File: src/rtl/ser_pkg.sv
// Constants and state type shared by the serializer/deserializer pair.
package ser_pkg;

    localparam int SER_WORD_LEN = 16;
    localparam int SER_MOD_W    = 4;

    typedef enum logic {
        SER_IDLE = 1'b0,
        SER_RECV = 1'b1
    } ser_state_e;

endpackage

File: src/rtl/deserializer.sv
// Serial-to-parallel converter, MSB first, with one-cycle output strobe.
// Optional short-word flush on data_last_i enabled by macro DESERIALIZER_FLUSH_EN.
module deserializer
    import ser_pkg::*;
#(
    parameter int WORD_LEN = SER_WORD_LEN
) (
    input  logic                 clk_i,
    input  logic                 srst_i,
    input  logic                 data_i,
    input  logic                 data_val_i,
    input  logic                 data_last_i,
    output logic [WORD_LEN-1:0]  deser_data_o,
    output logic [SER_MOD_W-1:0] deser_data_mod_o,
    output logic                 deser_data_val_o,
    output logic                 busy_o
);

    localparam int CW = $clog2(WORD_LEN);
    localparam logic [CW-1:0] LAST_IDX = CW'(WORD_LEN - 1);

    ser_state_e                state_q, state_d;
    logic [CW-1:0]             cnt_q, cnt_d;
    // Only WORD_LEN-1 bits are ever held; the final bit goes straight to the output.
    logic [WORD_LEN-2:0]       sr_q, sr_d;
    logic [WORD_LEN-1:0]       data_q, data_d;
    logic [SER_MOD_W-1:0]      mod_q, mod_d;
    logic                      val_q, val_d;

    logic [WORD_LEN-1:0]       shifted;
    logic                      flush;
    logic                      word_end;

`ifdef DESERIALIZER_FLUSH_EN
    localparam logic [CW:0] FULL_N = (CW+1)'(WORD_LEN);
    logic [CW:0] n_bits;

    assign flush  = data_last_i;
    assign n_bits = {1'b0, cnt_q} + 1'b1;
`else
    logic unused_last;

    assign flush       = 1'b0;
    assign unused_last = data_last_i;
`endif

    assign shifted  = {sr_q, data_i};
    assign word_end = (cnt_q == LAST_IDX) || flush;

    always_comb begin
        state_d = state_q;
        cnt_d   = cnt_q;
        sr_d    = sr_q;
        data_d  = data_q;
        mod_d   = mod_q;
        val_d   = 1'b0;
        if (data_val_i) begin
            if (word_end) begin
                // Register cleared between words, so a flushed word is already right-aligned.
                data_d  = shifted;
                val_d   = 1'b1;
`ifdef DESERIALIZER_FLUSH_EN
                mod_d   = (n_bits == FULL_N) ? '0 : SER_MOD_W'(n_bits);
`else
                mod_d   = '0;
`endif
                sr_d    = '0;
                cnt_d   = '0;
                state_d = SER_IDLE;
            end else begin
                sr_d    = shifted[WORD_LEN-2:0];
                cnt_d   = cnt_q + 1'b1;
                state_d = SER_RECV;
            end
        end
    end

    always_ff @(posedge clk_i) begin
        if (srst_i) begin
            state_q <= SER_IDLE;
            cnt_q   <= '0;
            sr_q    <= '0;
            data_q  <= '0;
            mod_q   <= '0;
            val_q   <= 1'b0;
        end else begin
            state_q <= state_d;
            cnt_q   <= cnt_d;
            sr_q    <= sr_d;
            data_q  <= data_d;
            mod_q   <= mod_d;
            val_q   <= val_d;
        end
    end

    assign deser_data_o     = data_q;
    assign deser_data_mod_o = mod_q;
    assign deser_data_val_o = val_q;
    assign busy_o           = (state_q == SER_RECV);

endmodule

File: config.mk
export PLATFORM = asap7
export DESIGN_NAME = deserializer
export DESIGN_NICKNAME = d
export VERILOG_FILES = /design/src/rtl/ser_pkg.sv /design/src/rtl/deserializer.sv
export SDC_FILE = /design/constraint.sdc
export NUM_CORES = 1
export LEC_CHECK = 0
export BUFFER_PORTS_ARGS = -buffer_cell BUFx4_ASAP7_75t_R
export CORE_ASPECT_RATIO = 1.4
export CORE_MARGIN = 1
export CORE_UTILIZATION = 60
export CORNER = BC
export CTS_BUF_LIST = BUFx4_ASAP7_75t_R BUFx8_ASAP7_75t_R BUFx16f_ASAP7_75t_R
export DETAILED_ROUTE_END_ITERATION = 8
export PLACE_DENSITY = 0.95
export SYNTH_ARGS = -nofsm -noshare
export SYNTH_HDL_FRONTEND = slang
export SYNTH_SLANG_ARGS = --single-unit
File: constraint.sdc
# times in ps, capacitances in fF
create_clock -name clk_i -period 310 [get_ports clk_i]
set_clock_uncertainty 10 [all_clocks]
set_input_delay 62 -clock clk_i [delete_from_list [all_inputs] [get_ports clk_i]]
set_output_delay 62 -clock clk_i [all_outputs]
set_load 2 [all_outputs]
======== Word level (Yosys, flattened, before mapping) ========
Index checks and enable logic that the tools add are counted.
storage, ports and cells
  memories kept ........................... 0
  flip-flop bits (word level) ............. 37
  RAM bits ................................ 0
  output and inout bits ................... 22
  word-level logic and storage cells ...... 14
  bits in latches ......................... 0
  ROM bits ................................ 0
operators by class
  muxes and demuxes ....................... 4
  shifts and indexed selects .............. 0
  reduce and logical (&&, ||, !) cells .... 2
  add/sub/neg operators ................... 1
  bitwise operators ....................... 1
  div/mod/pow operators ................... 0
  multipliers ............................. 0
  eq/ne operators ......................... 1
  $lt $le $gt $ge ......................... 0
operator list
  operator                                                        count
  15-bit 2-to-1 mux                                               1
  4-bit by 1-bit adder with 4-bit output (second input constant)  1
  4-bit == test (second input constant)                           1
  4-bit 2-to-1 mux                                                1
  1-bit 2-to-1 mux                                                2
  2-bit AND reduction                                             1
  2-bit OR reduction                                              1
  1-bit NOT                                                       1

======== Longest topological paths before layout ========
Gate-level depths: netlist of run 1.
  depth in word-level cells ............... 2
  depth in mapped cells ................... 6

======== Worst setup path after synthesis of run 1 ========
Ideal clock, no wire load.
  path type ............................... input-to-reg
  start ................................... input port data_val_i
  end ..................................... register data_q[10] (netlist: deser_data_o[10])
  cell stages on the path ................. 6
  path slack .............................. 122.5 ps
  setup time .............................. 13.4 ps
  arrival time ............................ 164.1 ps
  path through ............................ BUFx2 -> INVx3 -> OR4x1 -> BUFx6f -> BUFx12f -> OAI22x1
on the way
  cells in the longest elaborated chain, start to end .. 1
ends and longest elaborated chain
  element                        line                RTL
  from (decl)                    deserializer.sv:11  input logic data_val_i,
  2-bit AND reduction (no line)  --
  to (signal assigned)           deserializer.sv:90  data_q <= data_d;
  to (decl)                      deserializer.sv:26  logic [WORD_LEN-1:0] data_q, data_d;
No other way between the ends.
A chain may end at the register's enable or synchronous reset.

======== Worst setup path in the final report of run 1 ========
  start ................................... register cnt_q[0]
  end ..................................... register data_q[7] (netlist: deser_data_o[7])
on the way
  cells in the longest elaborated chain, start to end .. 2
ends and longest elaborated chain
  element                        line                RTL
  from (decl)                    deserializer.sv:23  logic [CW-1:0] cnt_q, cnt_d;
  from (signal assigned)         deserializer.sv:88  cnt_q <= cnt_d;
  4-bit == test                  deserializer.sv:48  assign word_end = (cnt_q == LAST_IDX) || flush;
  2-bit AND reduction (no line)  --
No other way between the ends.

==> results.toml, run 1 <==
[floorplanning]
boundaryPins = 27
num_rows = 26
die_width_um = 7.15
dieArea_um2 = 65.8
core_area_um2 = 35.6
start_util_pct = 62.4
die_h_um = 9.20

[route]
drc = 0
wirelength_um = 329
maxUsedRoutingLayer = "M5"
drt-m2-wl_um = 121
viasPerCell = 5.56
dr.pass1.iters = 2
drt_iter0_drc = 26
wl_m3_um = 169
avgRoutedWirePerCell_um = 1.37
ant_nets = 0
wl_m4_um = 23
vias = 1335

[setup_path]
endpoint_kind = "flop"
critPathLaunchType = "flop"
crit_fanout = 9
worst-r2r-cell-count = 4
crit_type = "flop to flop"
crit_chain = "OR3x1, OR4x1, BUFx6f, OAI22x1"
crit_buf_inv = 1
required_ps = 328
slowest_stage = "OR4x1"
cp_num_cells = 4
cp_top_family = "simple AND/OR/NAND/NOR gates"
critPathArrivalTime_ps = 231
slowest_delay_ps = 61

[min_path]
whs_path_depth = 1
hp-class = "flop to flop"

[synth]
yosysMostFrequentCell = "INVx1"
ys_seq_area_share_pct = 48.5
synth_cells = 168
yosysTopAreaCellShare_pct = 48.5
ys_top_cells_by_count = "INVx1, DFFHQNx1, AND3x1"
yosysTopAreaCell = "DFFHQNx1"
async_flop_share_pct = 0
synth-seq-cells = 37
ys_types = 21
synth-main-ff-cell = "DFFHQNx1"
synth_area_um2 = 22.2
ys_warn_count = 1
synth_area_leaders = "DFFHQNx1, OAI22x1, INVx1"
avgSynthCellArea_um2 = 0.132

[pwr]
leakage_uw = 0.0149
power.density_nw_per_um2 = 12300
ir_worst_vdd_v = 0.00446

[final_layout]
drive_gt1_share_pct = 27.7
final_cell_area_um2 = 25.9
layout.nets = 193
layoutNonFillerInstCount = 240
syn_to_final_growth_pct = 16.2
diodes = 0

[clock_tree]
cts_hold_buf = 0
cts.path.max_buffers = 2
post-cts-setup-buffers = 0
clkSinkCount = 37
cts_buffers = 5
clk_latency_ps = 41
root_buffer = "BUFx4"
h-tree-depth = 2
cts-resized-gates = 0
path_clk_slew_ps = 16
cts_tree = "done"

[global_routing]
grtUsageTotal_pct = 6.52
grt_max_degree = 36
grt_pass1_vias = 1274
grt_pass1_wl_um = 558
grt_overflow_total = 0

[placed_design]
dpl_worst_slack_ps = 93.6
dp_cells = 233
placed_cell_area_um2 = 25.1
io_buffers = 21
post-dp-hpwl_um = 231
gp_congestion = 0.499

[sta]
hold_viol = 0
tightest_slew_ps = 94.1
finalWorstSetupSlack_ps = 97.5
setup_tns_ps = 0
worst_hold_slack_ps = 25.6
rsz0062_at_grt = "no"
setup_viol = 0
final-max-slew-violation-count = 0
slew_headroom_pct = 70.6
layout_min_cycle_time_ps = 213
fin_crit_sh_pct = 68.6
fmax_ghz = 4.71

[outcome]
outcome = "finished, final reports clean"

[run]
max_cap_violations = 0
==> sequential cells by signal (all words and copies together) (netlist names) <==
| signal | flops |
|---|---|
| busy_o | 1 |
| deser_data_val_o | 1 |
| sr_q | 15 |
| cnt_q | 4 |
| deser_data_o | 16 |
==> area by class of cell <==
type / count / area [um^2]
Tap cell: 52 / 1.52
Multi-Input combinational cell: 77 / 8.41
Inverter: 40 / 1.79
Sequential cell: 37 / 10.8
Timing Repair Buffer: 23 / 2.38
Clock buffer: 7 / 0.787
Fill cell: 196 / 9.78
Tie cell: 4 / 0.175
==> power breakdown <==
group	switching (uW)	leakage (uW)	total (uW)	internal (uW)
Clock	55.8	0.000609	116	60.7
Sequential	2.72	0.00609	184	182
Combinational	11.2	0.00822	17.5	6.35
Total	69.7	0.0149	318	249
==> placed cells by master (no fill, tap or decap), drive strengths merged <==
master / count
INV: 40
DFFHQN: 37
BUF: 30
AND3: 17
OAI22: 16
NOR2: 15
OA21: 15
TIELO: 4
OR3: 3
OR4: 2
AO31: 2
AO21: 2
NOR3: 1
OA211: 1
XNOR2: 1
AND2: 1
AOI21: 1
==> logic make-up (layout without fill, tap and decap cells) <==
group / after synthesis / count (layout) / share of synthesized area [%]
other: 1 / 4 / 0.197
xor gates and xnor gates: 1 / 1 / 0.721
DFF: 37 / 37 / 48.5
and+or+nand+nor: 39 / 39 / 15.8
AOI/OAI and AO/OA: 37 / 37 / 21.3
buffers and inverters: 53 / 70 / 13.5
==> per-layer routing <==
layer	track usage, %	up-vias
M1	-	565
M2	12.8	704
M3	13.0	45
M4	2.95	21
M5	3.17	0
M6	0	0
M7	0	-
==> path summary, 6_finish.rpt <==
path	endpoint	slack, ps	from
hold / removal	deser_data_o[11]	26	deser_data_o[11]
hold reg to reg	deser_data_o[11]	26	deser_data_o[11]
setup / recovery	deser_data_o[7]	97	cnt_q[0]
setup reg to reg	deser_data_o[7]	97	cnt_q[0]
==> metrics by stage <==
stage / utilization (%) / power, uW
after floorplan: - / 207
after global placement: 70.3 / 208
after detailed placement: 70.3 / 208
after CTS: 72.5 / 320
after global routing: 72.5 / 324
final: 72.5 / 318
==> worst register-to-register path, stage delays in order, from the launching register on <==
cell	delay, ps
DFFHQNx1	53
OR3x1	31
OR4x1	61
BUFx6f	33
OAI22x1	12
No activity file was read; power rests on OpenSTA's default activity.
==> run 2: changes to the inputs <==
Settings changed: CORE_UTILIZATION 60 to 50, PLACE_DENSITY 0.95 to 0.86.
Clock period 310 ps to 193 ps, I/O delays scaled along.
==> run 2 against run 1 <==
Against the previous run: die area grew 15%; non-clock buffer count increased by 1; critical path type unchanged; register-to-register slack worse by 87 ps; hold slack worse by 21 ps; cell area up 1.3%; via count up 0.45%.
==> results.toml, run 2 (same netlist as run 1, synthesis figures left out) <==
[setup_path]
critPathLaunchType = "flop"
crit_type = "flop to flop"
crit_fanout = 17
reg2reg_to = "deser_data_o[7]"
critPathArrivalTime_ps = 201
endpoint_kind = "flop"
worst-r2r-cell-count = 4
rrSetupSlack_ps = 11
cp-startpoint = "cnt_q[0]"
worstReg2RegStart = "cnt_q[0]"
required_ps = 211

[clock_tree]
cts_buffers = 5
cts.path.max_buffers = 2
cts-resized-gates = 0
h-tree-depth = 2
path_clk_slew_ps = 16
clk_latency_ps = 41
clkSinkCount = 37
cts_tree = "done"
root_buffer = "BUFx4"
cts_hold_buf = 0
post-cts-setup-buffers = 0

[final_layout]
layout.nets = 194
syn_to_final_growth_pct = 17.7
layout_common_cells = "INVx1, DFFHQNx1, BUFx4, AND3x1, OAI22x1"
drive_gt1_share_pct = 28.4
final_common_cell = "INVx1"
largest_reg_flops = 16
fill_cells = 232
diodes = 0

[route]
avgRoutedWirePerCell_um = 1.35
viasPerCell = 5.45
dr.pass1.iters = 3
wirelength_um = 332
drc = 0
ant_nets = 0
drt_iter0_drc = 17
vias = 1341

[global_routing]
grt_pass1_vias = 1353
grtUsageTotal_pct = 5.82
grt_max_degree = 24
grt_pass1_wl_um = 573
grt_overflow_total = 0

[floorplanning]
die_width_um = 7.64
dieArea_um2 = 75.5
core_area_um2 = 42.0
start_util_pct = 52.9
boundaryPins = 27
num_rows = 28
die_h_um = 9.89

[run]
max_cap_violations = 0

[pwr]
p_int_uw = 403
seq_power_share_pct = 56.8
comb_power_share_pct = 5.6
switching_share_pct = 22.7
p_switching_uw = 118
p_clk_share_pct = 37.6
power.density_nw_per_um2 = 19900
ir_worst_vdd_v = 0.00948
leakage_uw = 0.0151

[placed_design]
post-dp-hpwl_um = 248
dpl_worst_slack_ps = 19.8
io_buffers = 21
gp_congestion = 0.487

[sta]
layout_min_cycle_time_ps = 182
setup_viol = 0
final-max-slew-violation-count = 0
hold_viol = 0
rsz0062_at_grt = "no"
tightest_slew_ps = 78.7
slew_headroom_pct = 75.4
setup_tns_ps = 0
fin_crit_sh_pct = 94.4
fmax_ghz = 5.49
finalWorstSetupSlack_ps = 10.9

[min_path]
whs_path_depth = 3
hp-class = "input port to flop"
hold_start = "data_i"
worstHoldEndpoint = "deser_data_o[0]"

[outcome]
outcome = "finished, final reports clean"
[run 2: worst max-delay path, stage by stage (launching register included)]
cell	delay [ps]
DFFHQNx1	53
OR3x1	32
OR4x1	31
BUFx6f	21
OAI22x1	14
[run 2: worst max-delay path by stage]
stage / endpoint / slack, ps / depth (start not counted)
floorplan: deser_data_o[10] / 20 / 5
global placement: deser_data_o[14] / 27 / 4
detailed placement: deser_data_o[7] / 20 / 4
CTS: deser_data_o[7] / 16 / 4
global route: deser_data_o[7] / 9 / 4
finish: deser_data_o[7] / 11 / 4
[run 2: power groups by stage]
stage	logic [uW]	registers, uW	clock network, uW
CTS	29.4	296	198
finish	29.4	296	196
global route	30.8	296	204
floorplan	26.2	306	0
global placement	28.8	306	0
detailed placement	29.4	307	0
[run 2: final cells by class]
cell class / count / area (um^2) / share of cell area (%)
flip-flops and latches: 37 / 10.8 / 41.2
multi-input cells: 77 / 8.41 / 32.1
repair buffers: 24 / 2.52 / 9.63
inverters: 40 / 1.79 / 6.85
well taps: 56 / 1.63 / 6.24
clock buffers: 7 / 0.787 / 3.01
tie cells: 4 / 0.175 / 0.668
clock inverters: 1 / 0.0729 / 0.278
[run 2: through the flow]
step / hold slack, ps / instances / area, um^2 / power [uW] / util, %
CTS: 4.42 / 246 / 26.2 / 523 / 62.3
finish: 5.09 / 246 / 26.2 / 521 / 62.3
detailed placement: 25.5 / 238 / 25.3 / 336 / 60.2
floorplan: 24.5 / 171 / 22.4 / 332 / -
global route: 4.33 / 246 / 26.2 / 531 / 62.3
global placement: 25.3 / 238 / 25.3 / 335 / 60.2
[run 2: layer usage]
metal	vias up	GRT usage (%)	wire, um
M1	568	-	-
M2	692	11.5	119
M3	57	12.2	178
M4	24	2.18	18
M5	0	2.38	16
M6	0	0	0
M7	-	0	0
==> run 3: changes to the inputs <==
Settings changed: PLACE_DENSITY 0.86 to 0.77.
==> run 3 against run 2 <==
Against the previous run: core utilization down 0.31 points; die area unchanged; non-clock buffer count did not move; critical path depth unchanged; sequential power is essentially flat; critical path type unchanged; largest power group unchanged.
==> results.toml, run 3 (same netlist as run 1, synthesis figures left out) <==
[outcome]
outcome = "finished, final reports clean"

[clock_tree]
clk_latency_ps = 41
cts_tree = "done"
cts.path.max_buffers = 2
post-cts-setup-buffers = 0
h-tree-depth = 2
cts_hold_buf = 0
cts-resized-gates = 0
cts_buffers = 5
clkSinkCount = 37
root_buffer = "BUFx4"
path_clk_slew_ps = 16

[floorplanning]
die_h_um = 9.89
dieArea_um2 = 75.5
die_width_um = 7.64
core_area_um2 = 42.0
start_util_pct = 52.9
num_rows = 28
boundaryPins = 27

[route]
ant_nets = 0
drc = 0
wl_m4_um = 27
vias = 1363
viasPerCell = 5.54
dr.pass1.iters = 2
drt-m2-wl_um = 126
avgRoutedWirePerCell_um = 1.36
drt_iter0_drc = 27
wirelength_um = 335
wl_m3_um = 168

[global_routing]
grtUsagem3_pct = 11.5
grt_pass1_vias = 1303
grt_most_used_layer = "M3"
gr-usage-m4_pct = 2.46
grt_overflow_total = 0
use_m2_pct = 11.2
grt_pass1_wl_um = 556
grtUsageTotal_pct = 5.62
grt_max_degree = 24

[min_path]
hp-class = "input port to flop"
hold_start = "data_i"
worstHoldEndpoint = "deser_data_o[0]"
whs_path_depth = 3

[pwr]
leakage_uw = 0.0150
ir_worst_vdd_v = 0.00942
total_power_uw = 497
power.density_nw_per_um2 = 19100

[setup_path]
worstReg2RegStart = "cnt_q[0]"
endpoint_kind = "flop"
critPathArrivalTime_ps = 194
required_ps = 212
crit_fanout = 17
rrSetupSlack_ps = 17
reg2reg_to = "deser_data_o[8]"
crit_type = "flop to flop"
critPathLaunchType = "flop"
worst-r2r-cell-count = 4

[final_layout]
syn_to_final_growth_pct = 17.1
final_common_cell = "INVx1"
drive_gt1_share_pct = 28.4
diodes = 0
layout.nets = 194
layout_common_cells = "INVx1, DFFHQNx1, BUFx4, AND3x1, OAI22x1"
largest_reg_flops = 16
post-route-util_pct = 62.0

[placed_design]
dpl_worst_slack_ps = 23.2
post-dp-hpwl_um = 238
gp_congestion = 0.482
io_buffers = 21

[run]
max_cap_violations = 0

[sta]
setup_tns_ps = 0
hold_viol = 0
tightest_slew_ps = 79.2
slew_headroom_pct = 75.2
layout_min_cycle_time_ps = 176
fin_crit_sh_pct = 91.0
fmax_ghz = 5.69
finalWorstSetupSlack_ps = 17.4
rsz0062_at_grt = "no"
final-max-slew-violation-count = 0
setup_viol = 0
run 3: cell count changes in the layout (fill, tap and decap cells not counted), sizes merged:
| cell | delta |
|---|---|
| BUF | -1 |
| INV | +1 |
run 3: worst max-delay path by stage:
stage,start,end,slack (ps),cells past startpoint
2_1_floorplan,cnt_q[0],deser_data_o[10],20,5
3_3_place_gp,cnt_q[0],deser_data_o[12],26,4
3_5_place_dp,cnt_q[0],deser_data_o[7],23,4
4_1_cts,cnt_q[0],deser_data_o[8],19,4
5_1_grt,cnt_q[0],deser_data_o[7],14,4
6_report,cnt_q[0],deser_data_o[8],17,4
run 3: worst max-delay path: stages, from the launching register on:
cell,delay [ps]
DFFHQNx1,52
OR3x1,31
OR4x1,30
BUFx6f,23
OAI22x1,13
run 3: layout make-up:
cell class | count | area [um^2]
fill | 226 | 16.0
timing repair buffer | 24 | 2.52
tie | 4 | 0.175
inverter | 40 | 1.79
clock buffer | 6 | 0.612
clock inverter | 2 | 0.117
sequential | 37 | 10.8
multi-input combinational | 77 | 8.41
tap | 56 | 1.63
run 3: through the flow:
step	std cells	instance area [um^2]	hold WS, ps
final	246	26.1	4.97
after global routing	246	26.1	4.86
after CTS	246	26.1	4.82
after detailed placement	238	25.3	25.5
after global placement	238	25.3	25.3
after floorplan	171	22.4	24.5
run 3: metal layers:
| layer | vias to the layer above | part of all wire (%) |
|---|---|---|
| M6 | 0 | 0 |
| M3 | 56 | 50 |
| M4 | 18 | 8.1 |
| M7 | - | 0 |
| M2 | 721 | 38 |
| M5 | 0 | 4.2 |
| M1 | 568 | - |
run 3: where the power goes:
part	leakage (uW)	switching [uW]	internal [uW]
Combinational	0.00835	18.4	11.2
Clock	0.000522	93.6	77.6
Sequential	0.00609	4.30	292
